--- config.mk ---
export PLATFORM = asap7
export DESIGN_NAME = rgb2gray_pipe
export DESIGN_NICKNAME = d
export VERILOG_FILES = /design/src/rtl/rgb2gray_pipe.sv
export SDC_FILE = /design/constraint.sdc
export NUM_CORES = 1
export LEC_CHECK = 0
export BUFFER_PORTS_ARGS = -buffer_cell BUFx2_ASAP7_75t_R
export CORE_UTILIZATION = 68
export CORNER = BC
export CTS_BUF_LIST = BUFx4_ASAP7_75t_R
export DETAILED_ROUTE_END_ITERATION = 10
export PLACE_DENSITY = 0.95
export SETUP_SLACK_MARGIN = 30.0
export SYNTH_ARGS = -nofsm -noshare
export SYNTH_HDL_FRONTEND = slang
export SYNTH_SLANG_ARGS = --single-unit
--- constraint.sdc ---
# times in ps, capacitances in fF
create_clock -name clk -period 895 [get_ports clk]
set_clock_uncertainty 10 [all_clocks]
set_input_delay 89.5 -clock clk [delete_from_list [all_inputs] [get_ports clk]]
set_output_delay 89.5 -clock clk [all_outputs]
set_load 0.5 [all_outputs]
--- src/rtl/rgb2gray_pipe.sv ---
// rtl/rgb2gray_pipe.sv - 3-stage RGB-to-gray converter with brightness offset, clamp and saturation counter
// Optional build macro: GRAY_ROUND_EN (round-half-up before the weight shift).
module rgb2gray_pipe #(
    parameter int PIX_W = 8,
    parameter int LVL_W = 4,
    parameter int STEP  = 20,
    parameter int WR    = 77,
    parameter int WG    = 150,
    parameter int WB    = 29,
    parameter int SHIFT = 8,
    parameter int CNT_W = 16
) (
    input  logic             clk,
    input  logic             rst_n,
    input  logic             in_valid,
    output logic             in_ready,
    input  logic [PIX_W-1:0] in_r,
    input  logic [PIX_W-1:0] in_g,
    input  logic [PIX_W-1:0] in_b,
    input  logic             in_sof,
    input  logic             in_last,
    input  logic [LVL_W-1:0] level,
    output logic             out_valid,
    input  logic             out_ready,
    output logic [PIX_W-1:0] out_gray,
    output logic             out_last,
    output logic             frame_done,
    output logic [CNT_W-1:0] sat_cnt
);

    localparam int PROD_W = PIX_W + SHIFT;
    localparam int SUM_W  = PIX_W + LVL_W + SHIFT;

    localparam logic [PROD_W-1:0] WR_C    = PROD_W'(WR);
    localparam logic [PROD_W-1:0] WG_C    = PROD_W'(WG);
    localparam logic [PROD_W-1:0] WB_C    = PROD_W'(WB);
    localparam logic [SUM_W-1:0]  STEP_C  = SUM_W'(STEP);
    localparam logic [SUM_W-1:0]  MAX_C   = SUM_W'((1 << PIX_W) - 1);
    localparam logic [CNT_W-1:0]  CNT_MAX = {CNT_W{1'b1}};
`ifdef GRAY_ROUND_EN
    localparam logic [SUM_W-1:0]  RND_C   = SUM_W'(1) << (SHIFT - 1);
`else
    localparam logic [SUM_W-1:0]  RND_C   = '0;
`endif

    logic              adv;
    logic              in_acc;
    logic              out_acc;
    logic [SUM_W-1:0]  wsum;
    logic [SUM_W-1:0]  lvl_term;
    logic              clamp;

    logic [LVL_W-1:0]  lvl_q, lvl_d;
    logic              v1_q, v1_d, v2_q, v2_d, v3_q, v3_d;
    logic              last1_q, last1_d, last2_q, last2_d, last3_q, last3_d;
    logic [PROD_W-1:0] prod_r_q, prod_r_d, prod_g_q, prod_g_d, prod_b_q, prod_b_d;
    logic [SUM_W-1:0]  val2_q, val2_d;
    logic [PIX_W-1:0]  gray3_q, gray3_d;
    logic              clamp3_q, clamp3_d;
    logic              fd_q, fd_d;
    logic [CNT_W-1:0]  sat_q, sat_d;

    always_comb begin
        adv      = ~v3_q | out_ready;
        in_acc   = in_valid & adv;
        out_acc  = v3_q & out_ready;

        // The sof beat loads lvl_q at the same edge it enters S1, so it
        // meets the new level one cycle later in S1->S2; older pixels
        // leaving S1 on that same edge still see the previous frame's level.
        lvl_d    = (in_acc & in_sof) ? level : lvl_q;

        wsum     = {{LVL_W{1'b0}}, prod_r_q} + {{LVL_W{1'b0}}, prod_g_q}
                 + {{LVL_W{1'b0}}, prod_b_q} + RND_C;
        lvl_term = {{(SUM_W-LVL_W){1'b0}}, lvl_q} * STEP_C;
        clamp    = val2_q > MAX_C;

        v1_d     = v1_q;
        last1_d  = last1_q;
        prod_r_d = prod_r_q;
        prod_g_d = prod_g_q;
        prod_b_d = prod_b_q;
        v2_d     = v2_q;
        last2_d  = last2_q;
        val2_d   = val2_q;
        v3_d     = v3_q;
        last3_d  = last3_q;
        gray3_d  = gray3_q;
        clamp3_d = clamp3_q;
        if (adv) begin
            v1_d     = in_valid;
            last1_d  = in_last;
            prod_r_d = {{SHIFT{1'b0}}, in_r} * WR_C;
            prod_g_d = {{SHIFT{1'b0}}, in_g} * WG_C;
            prod_b_d = {{SHIFT{1'b0}}, in_b} * WB_C;
            v2_d     = v1_q;
            last2_d  = last1_q;
            val2_d   = (wsum >> SHIFT) + lvl_term;
            v3_d     = v2_q;
            last3_d  = last2_q;
            gray3_d  = clamp ? {PIX_W{1'b1}} : val2_q[PIX_W-1:0];
            clamp3_d = clamp;
        end

        // Clear wins over the count, but a clamped pixel leaving in the
        // clearing cycle still counts toward the new frame.
        sat_d = sat_q;
        if (in_acc & in_sof) begin
            sat_d = (out_acc & clamp3_q) ? CNT_W'(1) : '0;
        end else if (out_acc & clamp3_q & (sat_q != CNT_MAX)) begin
            sat_d = sat_q + CNT_W'(1);
        end

        fd_d = out_acc & last3_q;
    end

    always_ff @(posedge clk or negedge rst_n) begin
        if (!rst_n) begin
            lvl_q    <= '0;
            v1_q     <= 1'b0;
            v2_q     <= 1'b0;
            v3_q     <= 1'b0;
            last1_q  <= 1'b0;
            last2_q  <= 1'b0;
            last3_q  <= 1'b0;
            prod_r_q <= '0;
            prod_g_q <= '0;
            prod_b_q <= '0;
            val2_q   <= '0;
            gray3_q  <= '0;
            clamp3_q <= 1'b0;
            fd_q     <= 1'b0;
            sat_q    <= '0;
        end else begin
            lvl_q    <= lvl_d;
            v1_q     <= v1_d;
            v2_q     <= v2_d;
            v3_q     <= v3_d;
            last1_q  <= last1_d;
            last2_q  <= last2_d;
            last3_q  <= last3_d;
            prod_r_q <= prod_r_d;
            prod_g_q <= prod_g_d;
            prod_b_q <= prod_b_d;
            val2_q   <= val2_d;
            gray3_q  <= gray3_d;
            clamp3_q <= clamp3_d;
            fd_q     <= fd_d;
            sat_q    <= sat_d;
        end
    end

    assign in_ready   = adv;
    assign out_valid  = v3_q;
    assign out_gray   = gray3_q;
    assign out_last   = last3_q;
    assign frame_done = fd_q;
    assign sat_cnt    = sat_q;

endmodule

==> out/results.tsv, run 1 <==
metric	value	unit
wl_m3	1.13	mm
grt_max_degree	54	
cts_tree	done	
cpMostUsedCell	AO21x1	
critPathSlowestCell	FAx1	
max_freq	1.88	GHz
ff2ff_path_depth	14	
vias	8161	
grt_remaining_overflow	0	
synthTopCellsByCount	INVx1, DFFASRHQNx1, AO21x1, XNOR2x2, AND2x2	
reg2reg_from	prod_g_q[8]$_DFFE_PN0P_	
die_y	15.3	µm
slew_violations	0	
synth-seq-cells	89	
synth_area	120	µm²
core_area	171	µm²
final-setup-viol-count	0	
outcome	completed	
min-delay-start	v2_q$_DFFE_PN0P_	
place_congestion	0.557	
hold_path_depth	1	
path_cells	BUFx2 -> INVx1 -> FAx1 -> AND3x1 -> INVx1 -> FAx1 -> AND2x2 -> AO32x1 -> AO21x1 -> AND2x2 -> FAx1 -> INVx1 -> AO21x1 -> AO21x1 -> AND3x1 -> NAND2x1 -> OA21x2 -> XNOR2x2 -> AO21x1	
tns	0	ps
ff2ff_setup_slack	429	ps
postRouteAntennaNets	0	
synth_top_area_cell	DFFASRHQNx1	
areaGrowthSynthToFinish	8.29	%
rsz0062_at_grt	no	
yosysMostFrequentCell	INVx1	
min_path_type	reg2reg	
synth_cell_types	46	
utilization	0.758	
syn-instance-count	914	
ir_drop	6.49	mV
tightest_slew	145	ps
wl_per_cell	1.78	µm
firstDrtPassIters	5	
post_cts_resize_count	0	
clk_pin_slew_worst_paths	23	ps
ys_seq_area_frac	0.281	
crit-reg2reg-capture	val2_q[8]$_DFFE_PN0P_	
fp.dieW	15.3	µm
drive_gt1_frac	0.366	
ys_top_cells_by_area	DFFASRHQNx1, XNOR2x2, FAx1	
fp-row-count	48	
power	0.00158	W
leakage	76.4	nW
fillers	780	
layout.nets	1106	
synth_area_per_cell	0.131	µm²
holdBufCountCts	0	
worstPathArrival	557	ps
cts_setup_buffers	0	
cts_buffer_depth	2	
worstSetupEndpointType	flop	
diodes	0	
dp_slack	317	ps
cap_violations	0	
wl_m2	651	µm
cts.sinks	89	
avgViaCountPerCell	7.22	
hold_viol_final	0	
min_to	out_valid$_DFFE_PN0P_	
place_hpwl	1.59	mm
crit_fanout	10	
clock-root-buffer	BUFx4	
m4_length	189	µm
cts-htree-levels	3	
crit_required	921	ps
synth.top_cell.area_share	0.281	
setup_slack	363	ps
cts_buffers	9	
clk_latency	51	ps
synthFlopType	DFFASRHQNx1	
min_period	532	ps
initial_core_util	0.700	
max_slew_margin	0.547	
drt_first_iter_violations	253	
wirelength	2.01	mm
die_area	234	µm²
track_usage	0.110	
synthArstFlopShare	1.00	
first_global_vias	7721	
slowest_delay	91	ps
numPortBuffers	61	
grt_pass1_wl	3.40	mm
worstSetupStartpointType	input pin	
yosys_warnings	1	
powerDensity	12200	nW/µm²
crit_type	in2reg	
ioPinCount	62	
drcViolationCount	0	
post-route-period-util	0.594	
cell type report:
class                           instances  area, µm²  area share
Timing Repair Buffer                   64       4.71      0.0362
Tap cell                               96       2.80      0.0215
Clock inverter                          7       1.37      0.0105
Sequential cell                        89       33.7       0.260
Inverter                              116       5.10      0.0393
Multi-Input combinational cell        661       77.4       0.596
Tie cell                               89       3.89      0.0300
Clock buffer                            9      0.919     0.00707
cells by family (layout without fill, tap and decap cells):
kind of cell	after synthesis	in the layout	share of synthesized area
compound gates	210	210	0.190
xor+xnor	109	109	0.147
fa+ha+maj	71	71	0.103
buf+inv	163	196	0.0734
flops	89	89	0.281
other cells	1	89	0.000364
simple gates	271	271	0.206
layout by cell type (no fill, tap or decap), types with 4 or more instances in the layout:
cell type    netlist  final
OA21x2            43     43
TIEHIx1            1     89
AOI21x1           11     11
BUFx2             39     61
OA22x2             5      5
MAJx2             29     29
AO22x1             4      4
NAND2x1           57     57
XNOR2x2           67     67
AND2x2            64     64
OA211x2           20     20
DFFASRHQNx1       89     89
NOR2x1            38     38
AOI211x1           5      5
AO32x1             4      4
OR2x2             23     23
AND4x1            11     11
XOR2x2            35     35
XNOR2x1            4      4
FAx1              42     42
BUFx4              0      9
OR4x1              9      9
OAI21x1           16     16
OR3x1             21     21
INVx1            115    114
AND3x1            36     36
AO21x1            87     87
metrics by stage:
| step | std cells | hold WS (ps) | area [µm²] |
|---|---|---|---|
| 3_5_place_dp | 1115 | 27.2 | 128 |
| 6_report | 1131 | 27.1 | 130 |
| 5_1_grt | 1131 | 28.5 | 130 |
| 2_1_floorplan | 1002 | 25.6 | 124 |
| 4_1_cts | 1131 | 27.3 | 130 |
| 3_3_place_gp | 1115 | 26.6 | 128 |
sequential cells by signal, indices dropped and copies added (netlist names):
| register | count |
|---|---|
| out_last | 1 |
| v1_q | 1 |
| prod_b_q | 13 |
| sat_cnt | 16 |
| out_gray | 8 |
| val2_q | 10 |
| frame_done | 1 |
| out_valid | 1 |
| clamp3_q | 1 |
| prod_r_q | 15 |
| lvl_q | 4 |
| last1_q | 1 |
| prod_g_q | 15 |
| v2_q | 1 |
| last2_q | 1 |
metal layers:
layer  up-vias  GRT usage  share of wire
M7           -          0              0
M5           0     0.0241          0.021
M3         453      0.248           0.56
M6           0          0              0
M4          43     0.0213          0.094
M2        4610      0.237           0.32
M1        3055          -              -
report_power, final:
group / switching, W / internal, W
Clock: 0.0000604 / 0.0000311
Sequential: 0.0000368 / 0.000215
Combinational: 0.000572 / 0.000664
worst max path at each step:
stage / start / endpoint / slack [ps] / cells past startpoint
CTS: in_r[4] / prod_r_q[11]$_DFFE_PN0P_ / 368 / 19
global route: in_r[4] / prod_r_q[11]$_DFFE_PN0P_ / 351 / 19
finish: in_r[4] / prod_r_q[11]$_DFFE_PN0P_ / 363 / 19
detailed placement: in_r[4] / prod_r_q[11]$_DFFE_PN0P_ / 317 / 19
global placement: in_r[4] / prod_r_q[11]$_DFFE_PN0P_ / 328 / 19
floorplan: in_r[4] / prod_r_q[11]$_DFFE_PN0P_ / 349 / 19
critical path, delay by kind of cell:
kind,cells,cell delay (ps)
AO/OA/AOI/OAI,6,105
XOR/XNOR,1,20
buffers and inverters,4,82
AND/OR/NAND/NOR,5,94
adder cells (fa/ha/maj),3,163
Power figures use the tool's default switching activity.
==> inputs of run 2 (changes only) <==
--- a/config.mk
+++ b/config.mk
@@ -6,11 +6,11 @@
 export NUM_CORES = 1
 export LEC_CHECK = 0
 export BUFFER_PORTS_ARGS = -buffer_cell BUFx2_ASAP7_75t_R
-export CORE_UTILIZATION = 68
+export CORE_UTILIZATION = 57
 export CORNER = BC
 export CTS_BUF_LIST = BUFx4_ASAP7_75t_R
 export DETAILED_ROUTE_END_ITERATION = 10
-export PLACE_DENSITY = 0.95
+export PLACE_DENSITY = 0.93
 export SETUP_SLACK_MARGIN = 30.0
 export SYNTH_ARGS = -nofsm -noshare
 export SYNTH_HDL_FRONTEND = slang
==> constraint.sdc (replaced) <==
# times in ps, capacitances in fF
create_clock -name clk -period 475 [get_ports clk]
set_clock_uncertainty 10 [all_clocks]
set_input_delay 47.5 -clock clk [delete_from_list [all_inputs] [get_ports clk]]
set_output_delay 47.5 -clock clk [all_outputs]
set_load 0.5 [all_outputs]
==> out/results.tsv, run 2 (synthesis results as in run 1) <==
metric	value	unit	change
outcome	completed		
dp_cells	1138		+2.1%
sw_frac_of_total	0.421		-0.00261
tns	0	ps	unchanged
cap_violations	0		unchanged
internal_power	0.00175	W	+93%
slew_violations	0		unchanged
highest_layer	M5		
cts_tree	done		
final_cell_mix	INVx1, DFFASRHQNx1, TIEHIx1		
worstPathArrival	446	ps	-111 ps
diodes	0		unchanged
crit_start	prod_b_q[7]$_DFFE_PN0P_		
core_area	207	µm²	+21%
clk_pin_slew_worst_paths	21	ps	-2 ps
grt_max_degree	59		+9.3%
power_switching	0.00127	W	+91%
crit_required	501	ps	-419 ps
finalNonFillerCells	1165		+3.0%
first_global_vias	7690		-0.40%
areaGrowthSynthToFinish	10.0	%	
ff2ff_path_depth	14		unchanged
clk_latency	50	ps	about the same
critPathTopFamily	adder cells		
path_cells	INVx1 -> FAx1 -> XOR2x1 -> AND4x1 -> AND2x2 -> OA21x2 -> OR3x2 -> XNOR2x2 -> FAx1 -> MAJx2 -> MAJx2 -> OR3x1 -> AND4x1 -> AOI211x1		
wl_per_cell	1.75	µm	-1.4%
worstSetupEndpointType	flop		
layout.nets	1130		+2.2%
clock-root-buffer	BUFx4		
max_freq	2.38	GHz	
final-setup-viol-count	0		unchanged
drive_gt1_frac	0.384		+0.0181
cts_buffer_depth	2		unchanged
cts_buffers	9		unchanged
crit_type	reg2reg		
critPathSlowestCell	FAx1		
crit_cells	14		-5
ioPinCount	62		unchanged
wl_m2	670	µm	+2.9%
min_path_type	in2reg		
slowest_delay	80	ps	-11 ps
track_usage	0.0941		-0.0157
rsz0062_at_grt	no		
avgViaCountPerCell	7.00		-3.0%
crit_fanout	7		-3
place_hpwl	1.63	mm	+2.4%
grt_pass1_wl	3.40	mm	about the same
fp.dieW	16.5	µm	+8.0%
numPortBuffers	61		unchanged
fillers	916		+17%
grt_remaining_overflow	0		unchanged
leakage	78.1	nW	+2.2%
place_congestion	0.585		+5.0%
reg2reg_from	prod_b_q[7]$_DFFE_PN0P_		
wirelength	2.04	mm	+1.5%
crit-reg2reg-capture	val2_q[8]$_DFFE_PN0P_		
cts.sinks	89		unchanged
min_period	420	ps	
endpoint	val2_q[8]$_DFFE_PN0P_		
drcViolationCount	0		unchanged
post-route-period-util	0.884		
layout_commonest_cell	INVx1		
die_y	16.5	µm	+8.0%
drt_first_iter_violations	190		-25%
largest_register_ffs	16		unchanged
fp-row-count	53		+10%
ff2ff_setup_slack	55	ps	-373 ps
initial_core_util	0.579		-0.120
crit_buf_inv	1		-3
ir_drop	11.1	mV	+70%
postRouteAntennaNets	0		unchanged
m4_length	176	µm	-6.9%
worstSetupStartpointType	flop		
wl_m3	1.15	mm	+1.9%
hold_viol_final	0		unchanged
firstDrtPassIters	4		-1
tightest_slew	151	ps	+6.06 ps
powerDensity	22900	nW/µm²	+89%
clock_power_share	0.054		-0.004
vias	8154		-0.086%
seq_power_share	0.157		-0.003
cts-htree-levels	3		unchanged
max_slew_margin	0.528		-0.0189
die_area	273	µm²	+17%
comb_power_share	0.789		+0.006
min-delay-start	in_r[0]		
## run 2: changes by cell type in the layout (fill, tap and decap cells not counted), sizes merged
cell	previous run	this run
INV	120	122
CKINVDC	3	1
BUF	73	97
## run 2: worst min-delay path by stage
stage,to,depth (start not counted),slack (ps)
final,prod_r_q[0]$_DFFE_PN0P_,2,6
after global routing,prod_r_q[0]$_DFFE_PN0P_,2,3
after CTS,prod_r_q[0]$_DFFE_PN0P_,2,4
after detailed placement,out_valid$_DFFE_PN0P_,1,28
after global placement,out_valid$_DFFE_PN0P_,1,27
after floorplan,clamp3_q$_DFFE_PN0P_,0,21
## run 2: area by class of cell
type	instances	area, µm²	area share
multi-input combinational	661	77.4	0.587
clock buffer	9	0.919	0.00696
tap	106	3.09	0.0234
sequential	89	33.7	0.256
clock inverter	7	0.860	0.00652
timing repair buffer	88	6.79	0.0515
inverter	116	5.29	0.0401
tie	89	3.89	0.0295
## run 2: power by group through the flow
stage	registers [W]	logic, W	clock network [W]
2_1_floorplan	0.000465	0.00219	0
3_3_place_gp	0.000480	0.00231	0
4_1_cts	0.000475	0.00237	0.000164
5_1_grt	0.000480	0.00248	0.000173
3_5_place_dp	0.000483	0.00235	0
6_report	0.000474	0.00239	0.000164
## run 2: layer usage
metal | up-vias | track usage
M5 | 0 | 0.0219
M6 | 0 | 0
M3 | 454 | 0.218
M4 | 45 | 0.0155
M7 | - | 0
M2 | 4552 | 0.198
M1 | 3103 | -
## run 2: timing repair
item | in CTS | in global routing
endpoints found under the hold margin | 5 | 0
gates resized for setup | 0 | 0
setup buffers | 4 | 2
pin swaps | 2 | 1
endpoints found under the setup margin | 2 | 1
hold buffers | 5 | 0
cloned | 0 | 0
## run 2: stage by stage
| stage | cell area [µm²] | setup slack, ps | util | total power (W) | hold WS (ps) |
|---|---|---|---|---|---|
| 3_3_place_gp | 129 | 22.2 | 0.625 | 0.00279 | 26.8 |
| 3_5_place_dp | 129 | 14.3 | 0.625 | 0.00283 | 27.9 |
| 6_report | 132 | 55.3 | 0.637 | 0.00303 | 5.78 |
| 5_1_grt | 132 | 41.5 | 0.637 | 0.00314 | 3.02 |
| 4_1_cts | 132 | 41.7 | 0.637 | 0.00301 | 3.85 |
| 2_1_floorplan | 124 | 13.9 | - | 0.00265 | 20.6 |
==> inputs of run 3 (changes only) <==
--- a/config.mk
+++ b/config.mk
@@ -6,11 +6,11 @@
 export NUM_CORES = 1
 export LEC_CHECK = 0
 export BUFFER_PORTS_ARGS = -buffer_cell BUFx2_ASAP7_75t_R
-export CORE_UTILIZATION = 57
+export CORE_UTILIZATION = 51
 export CORNER = BC
 export CTS_BUF_LIST = BUFx4_ASAP7_75t_R
 export DETAILED_ROUTE_END_ITERATION = 10
-export PLACE_DENSITY = 0.93
+export PLACE_DENSITY = 0.86
 export SETUP_SLACK_MARGIN = 30.0
 export SYNTH_ARGS = -nofsm -noshare
 export SYNTH_HDL_FRONTEND = slang
==> out/results.tsv, run 3 (synthesis results as in run 1) <==
metric	value	unit	change
grt_remaining_overflow	0		unchanged
final_cell_mix	INVx1, DFFASRHQNx1, TIEHIx1		
die_y	17.3	µm	+5.0%
worstPathArrival	444	ps	about the same
slew_violations	0		unchanged
fp.dieW	17.3	µm	+5.0%
comb_power_share	0.792		+0.003
initial_core_util	0.519		-0.0601
rsz0062_at_grt	no		
layout_commonest_cell	INVx1		
post-route-period-util	0.884		about the same
path_cells	INVx1 -> FAx1 -> XOR2x2 -> AND2x2 -> AND2x2 -> OA21x2 -> OR3x2 -> XNOR2x2 -> FAx1 -> MAJx2 -> MAJx2 -> OR3x1 -> AND4x1 -> AOI211x1		
crit_type	reg2reg		
ir_drop	11.2	mV	+0.91%
setup_slack	55.3	ps	-0.0241 ps
largest_register_ffs	16		unchanged
sw_frac_of_total	0.418		-0.00235
layout.nets	1131		+0.088%
clk_pin_slew_worst_paths	22	ps	about the same
clk_latency	51	ps	about the same
clock-root-buffer	BUFx4		
post_cts_resize_count	0		unchanged
reg2reg_from	prod_g_q[9]$_DFFE_PN0P_		
worstSetupStartpointType	flop		
crit_required	500	ps	about the same
crit_fanout	5		-2
ff2ff_path_depth	14		unchanged
firstDrtPassIters	4		unchanged
hold_path_depth	2		unchanged
core_area	231	µm²	+12%
final-setup-viol-count	0		unchanged
powerDensity	23000	nW/µm²	+0.18%
dp_slack	14.7	ps	+0.453 ps
slowest_delay	72	ps	-8 ps
cts_tree	done		
cap_violations	0		unchanged
drcViolationCount	0		unchanged
drt_first_iter_violations	153		-19%
tns	0	ps	unchanged
critPathTopFamily	adder cells		
min-delay-start	out_ready		
cts.sinks	89		unchanged
ff2ff_setup_slack	55	ps	about the same
place_congestion	0.578		-1.2%
areaGrowthSynthToFinish	9.96	%	about the same
fp-row-count	56		+5.7%
max_slew_margin	0.418		-0.110
tightest_slew	186	ps	+35.2 ps
internal_power	0.00176	W	+0.54%
postRouteAntennaNets	0		unchanged
first_global_vias	7559		-1.7%
leakage	78.1	nW	about the same
wirelength	2.02	mm	-0.98%
max_freq	2.38	GHz	about the same
place_hpwl	1.59	mm	-2.0%
track_usage	0.0818		-0.0123
die_area	301	µm²	+10%
grt_max_degree	54		-8.5%
outcome	completed		
hold_viol_final	0		unchanged
min_period	420	ps	+0.0241 ps
drive_gt1_frac	0.384		unchanged
avgViaCountPerCell	6.92		-1.1%
clock_power_share	0.051		-0.003
critPathSlowestCell	FAx1		
seq_power_share	0.156		about the same
cts-htree-levels	3		unchanged
crit-reg2reg-capture	val2_q[8]$_DFFE_PN0P_		
crit_buf_inv	1		unchanged
cts_buffers	9		unchanged
worstSetupEndpointType	flop		
min_to	frame_done$_DFF_PN0_		
power_switching	0.00127	W	-0.43%
diodes	0		unchanged
min_path_type	in2reg		
grt_pass1_wl	3.36	mm	-1.2%
ioPinCount	62		unchanged
fillers	1114		+22%
vias	8108		-0.56%
cts_buffer_depth	2		unchanged
numPortBuffers	61		unchanged
wl_per_cell	1.73	µm	-1.5%
[run 3: through the flow]
stage / instances / utilization / area, µm² / hold slack (ps) / total power (W)
after floorplan: 1002 / - / 124 / 20.6 / 0.00265
after global placement: 1145 / 0.561 / 130 / 25.9 / 0.00280
after detailed placement: 1145 / 0.561 / 130 / 26.5 / 0.00283
after CTS: 1167 / 0.570 / 132 / 1.41 / 0.00301
after global routing: 1171 / 0.571 / 132 / 0.558 / 0.00314
final: 1171 / 0.571 / 132 / 2.88 / 0.00303
[run 3: area by class of cell]
class	count	area, µm²	area share
Inverter	116	5.29	0.0401
Clock buffer	9	0.919	0.00696
Multi-Input combinational cell	661	77.4	0.587
Tie cell	89	3.89	0.0295
Sequential cell	89	33.7	0.256
Clock inverter	6	0.510	0.00387
Tap cell	112	3.27	0.0247
Timing Repair Buffer	89	6.91	0.0524
[run 3: power groups by stage]
stage | combinational, W | clock, W | sequential (W)
after detailed placement | 0.00235 | 0 | 0.000483
after global routing | 0.00249 | 0.000165 | 0.000480
after floorplan | 0.00219 | 0 | 0.000465
after CTS | 0.00238 | 0.000157 | 0.000475
final | 0.00240 | 0.000156 | 0.000474
after global placement | 0.00232 | 0 | 0.000481
[run 3: worst max path at each step]
stage / startpoint / endpoint / slack, ps / depth (start not counted)
3_5_place_dp: in_r[4] / prod_r_q[11]$_DFFE_PN0P_ / 15 / 18
3_3_place_gp: in_r[4] / prod_r_q[11]$_DFFE_PN0P_ / 21 / 18
5_1_grt: prod_g_q[9]$_DFFE_PN0P_ / val2_q[8]$_DFFE_PN0P_ / 40 / 14
6_report: prod_g_q[9]$_DFFE_PN0P_ / val2_q[8]$_DFFE_PN0P_ / 55 / 14
4_1_cts: prod_b_q[11]$_DFFE_PN0P_ / val2_q[9]$_DFFE_PN0P_ / 44 / 12
2_1_floorplan: in_r[4] / prod_r_q[11]$_DFFE_PN0P_ / 14 / 19
[run 3: worst reg2reg max path: cells and delay by family, from the launching register on]
family / cells / stage delay [ps]
adders and majority gates: 4 / 139
and+or+nand+nor: 5 / 104
xor gates and xnor gates: 2 / 65
DFF: 1 / 48
AOI/OAI and AO/OA: 2 / 24
buffers and inverters: 1 / 16
[run 3: what timing repair did]
action | CTS | global route
endpoints found under the hold margin | 3 | 0
pin swaps | 2 | 1
cloned | 0 | 0
setup endpoints to repair | 2 | 1
hold buffers | 3 | 0
setup buffers | 4 | 4
[run 3: routing by layer]
layer	up-vias	track usage	wire [µm]
M1	3101	-	-
M2	4602	0.181	720
M3	362	0.182	1110
M4	43	0.0176	153
M5	0	0.0148	33
M6	0	0	0
M7	-	0	0
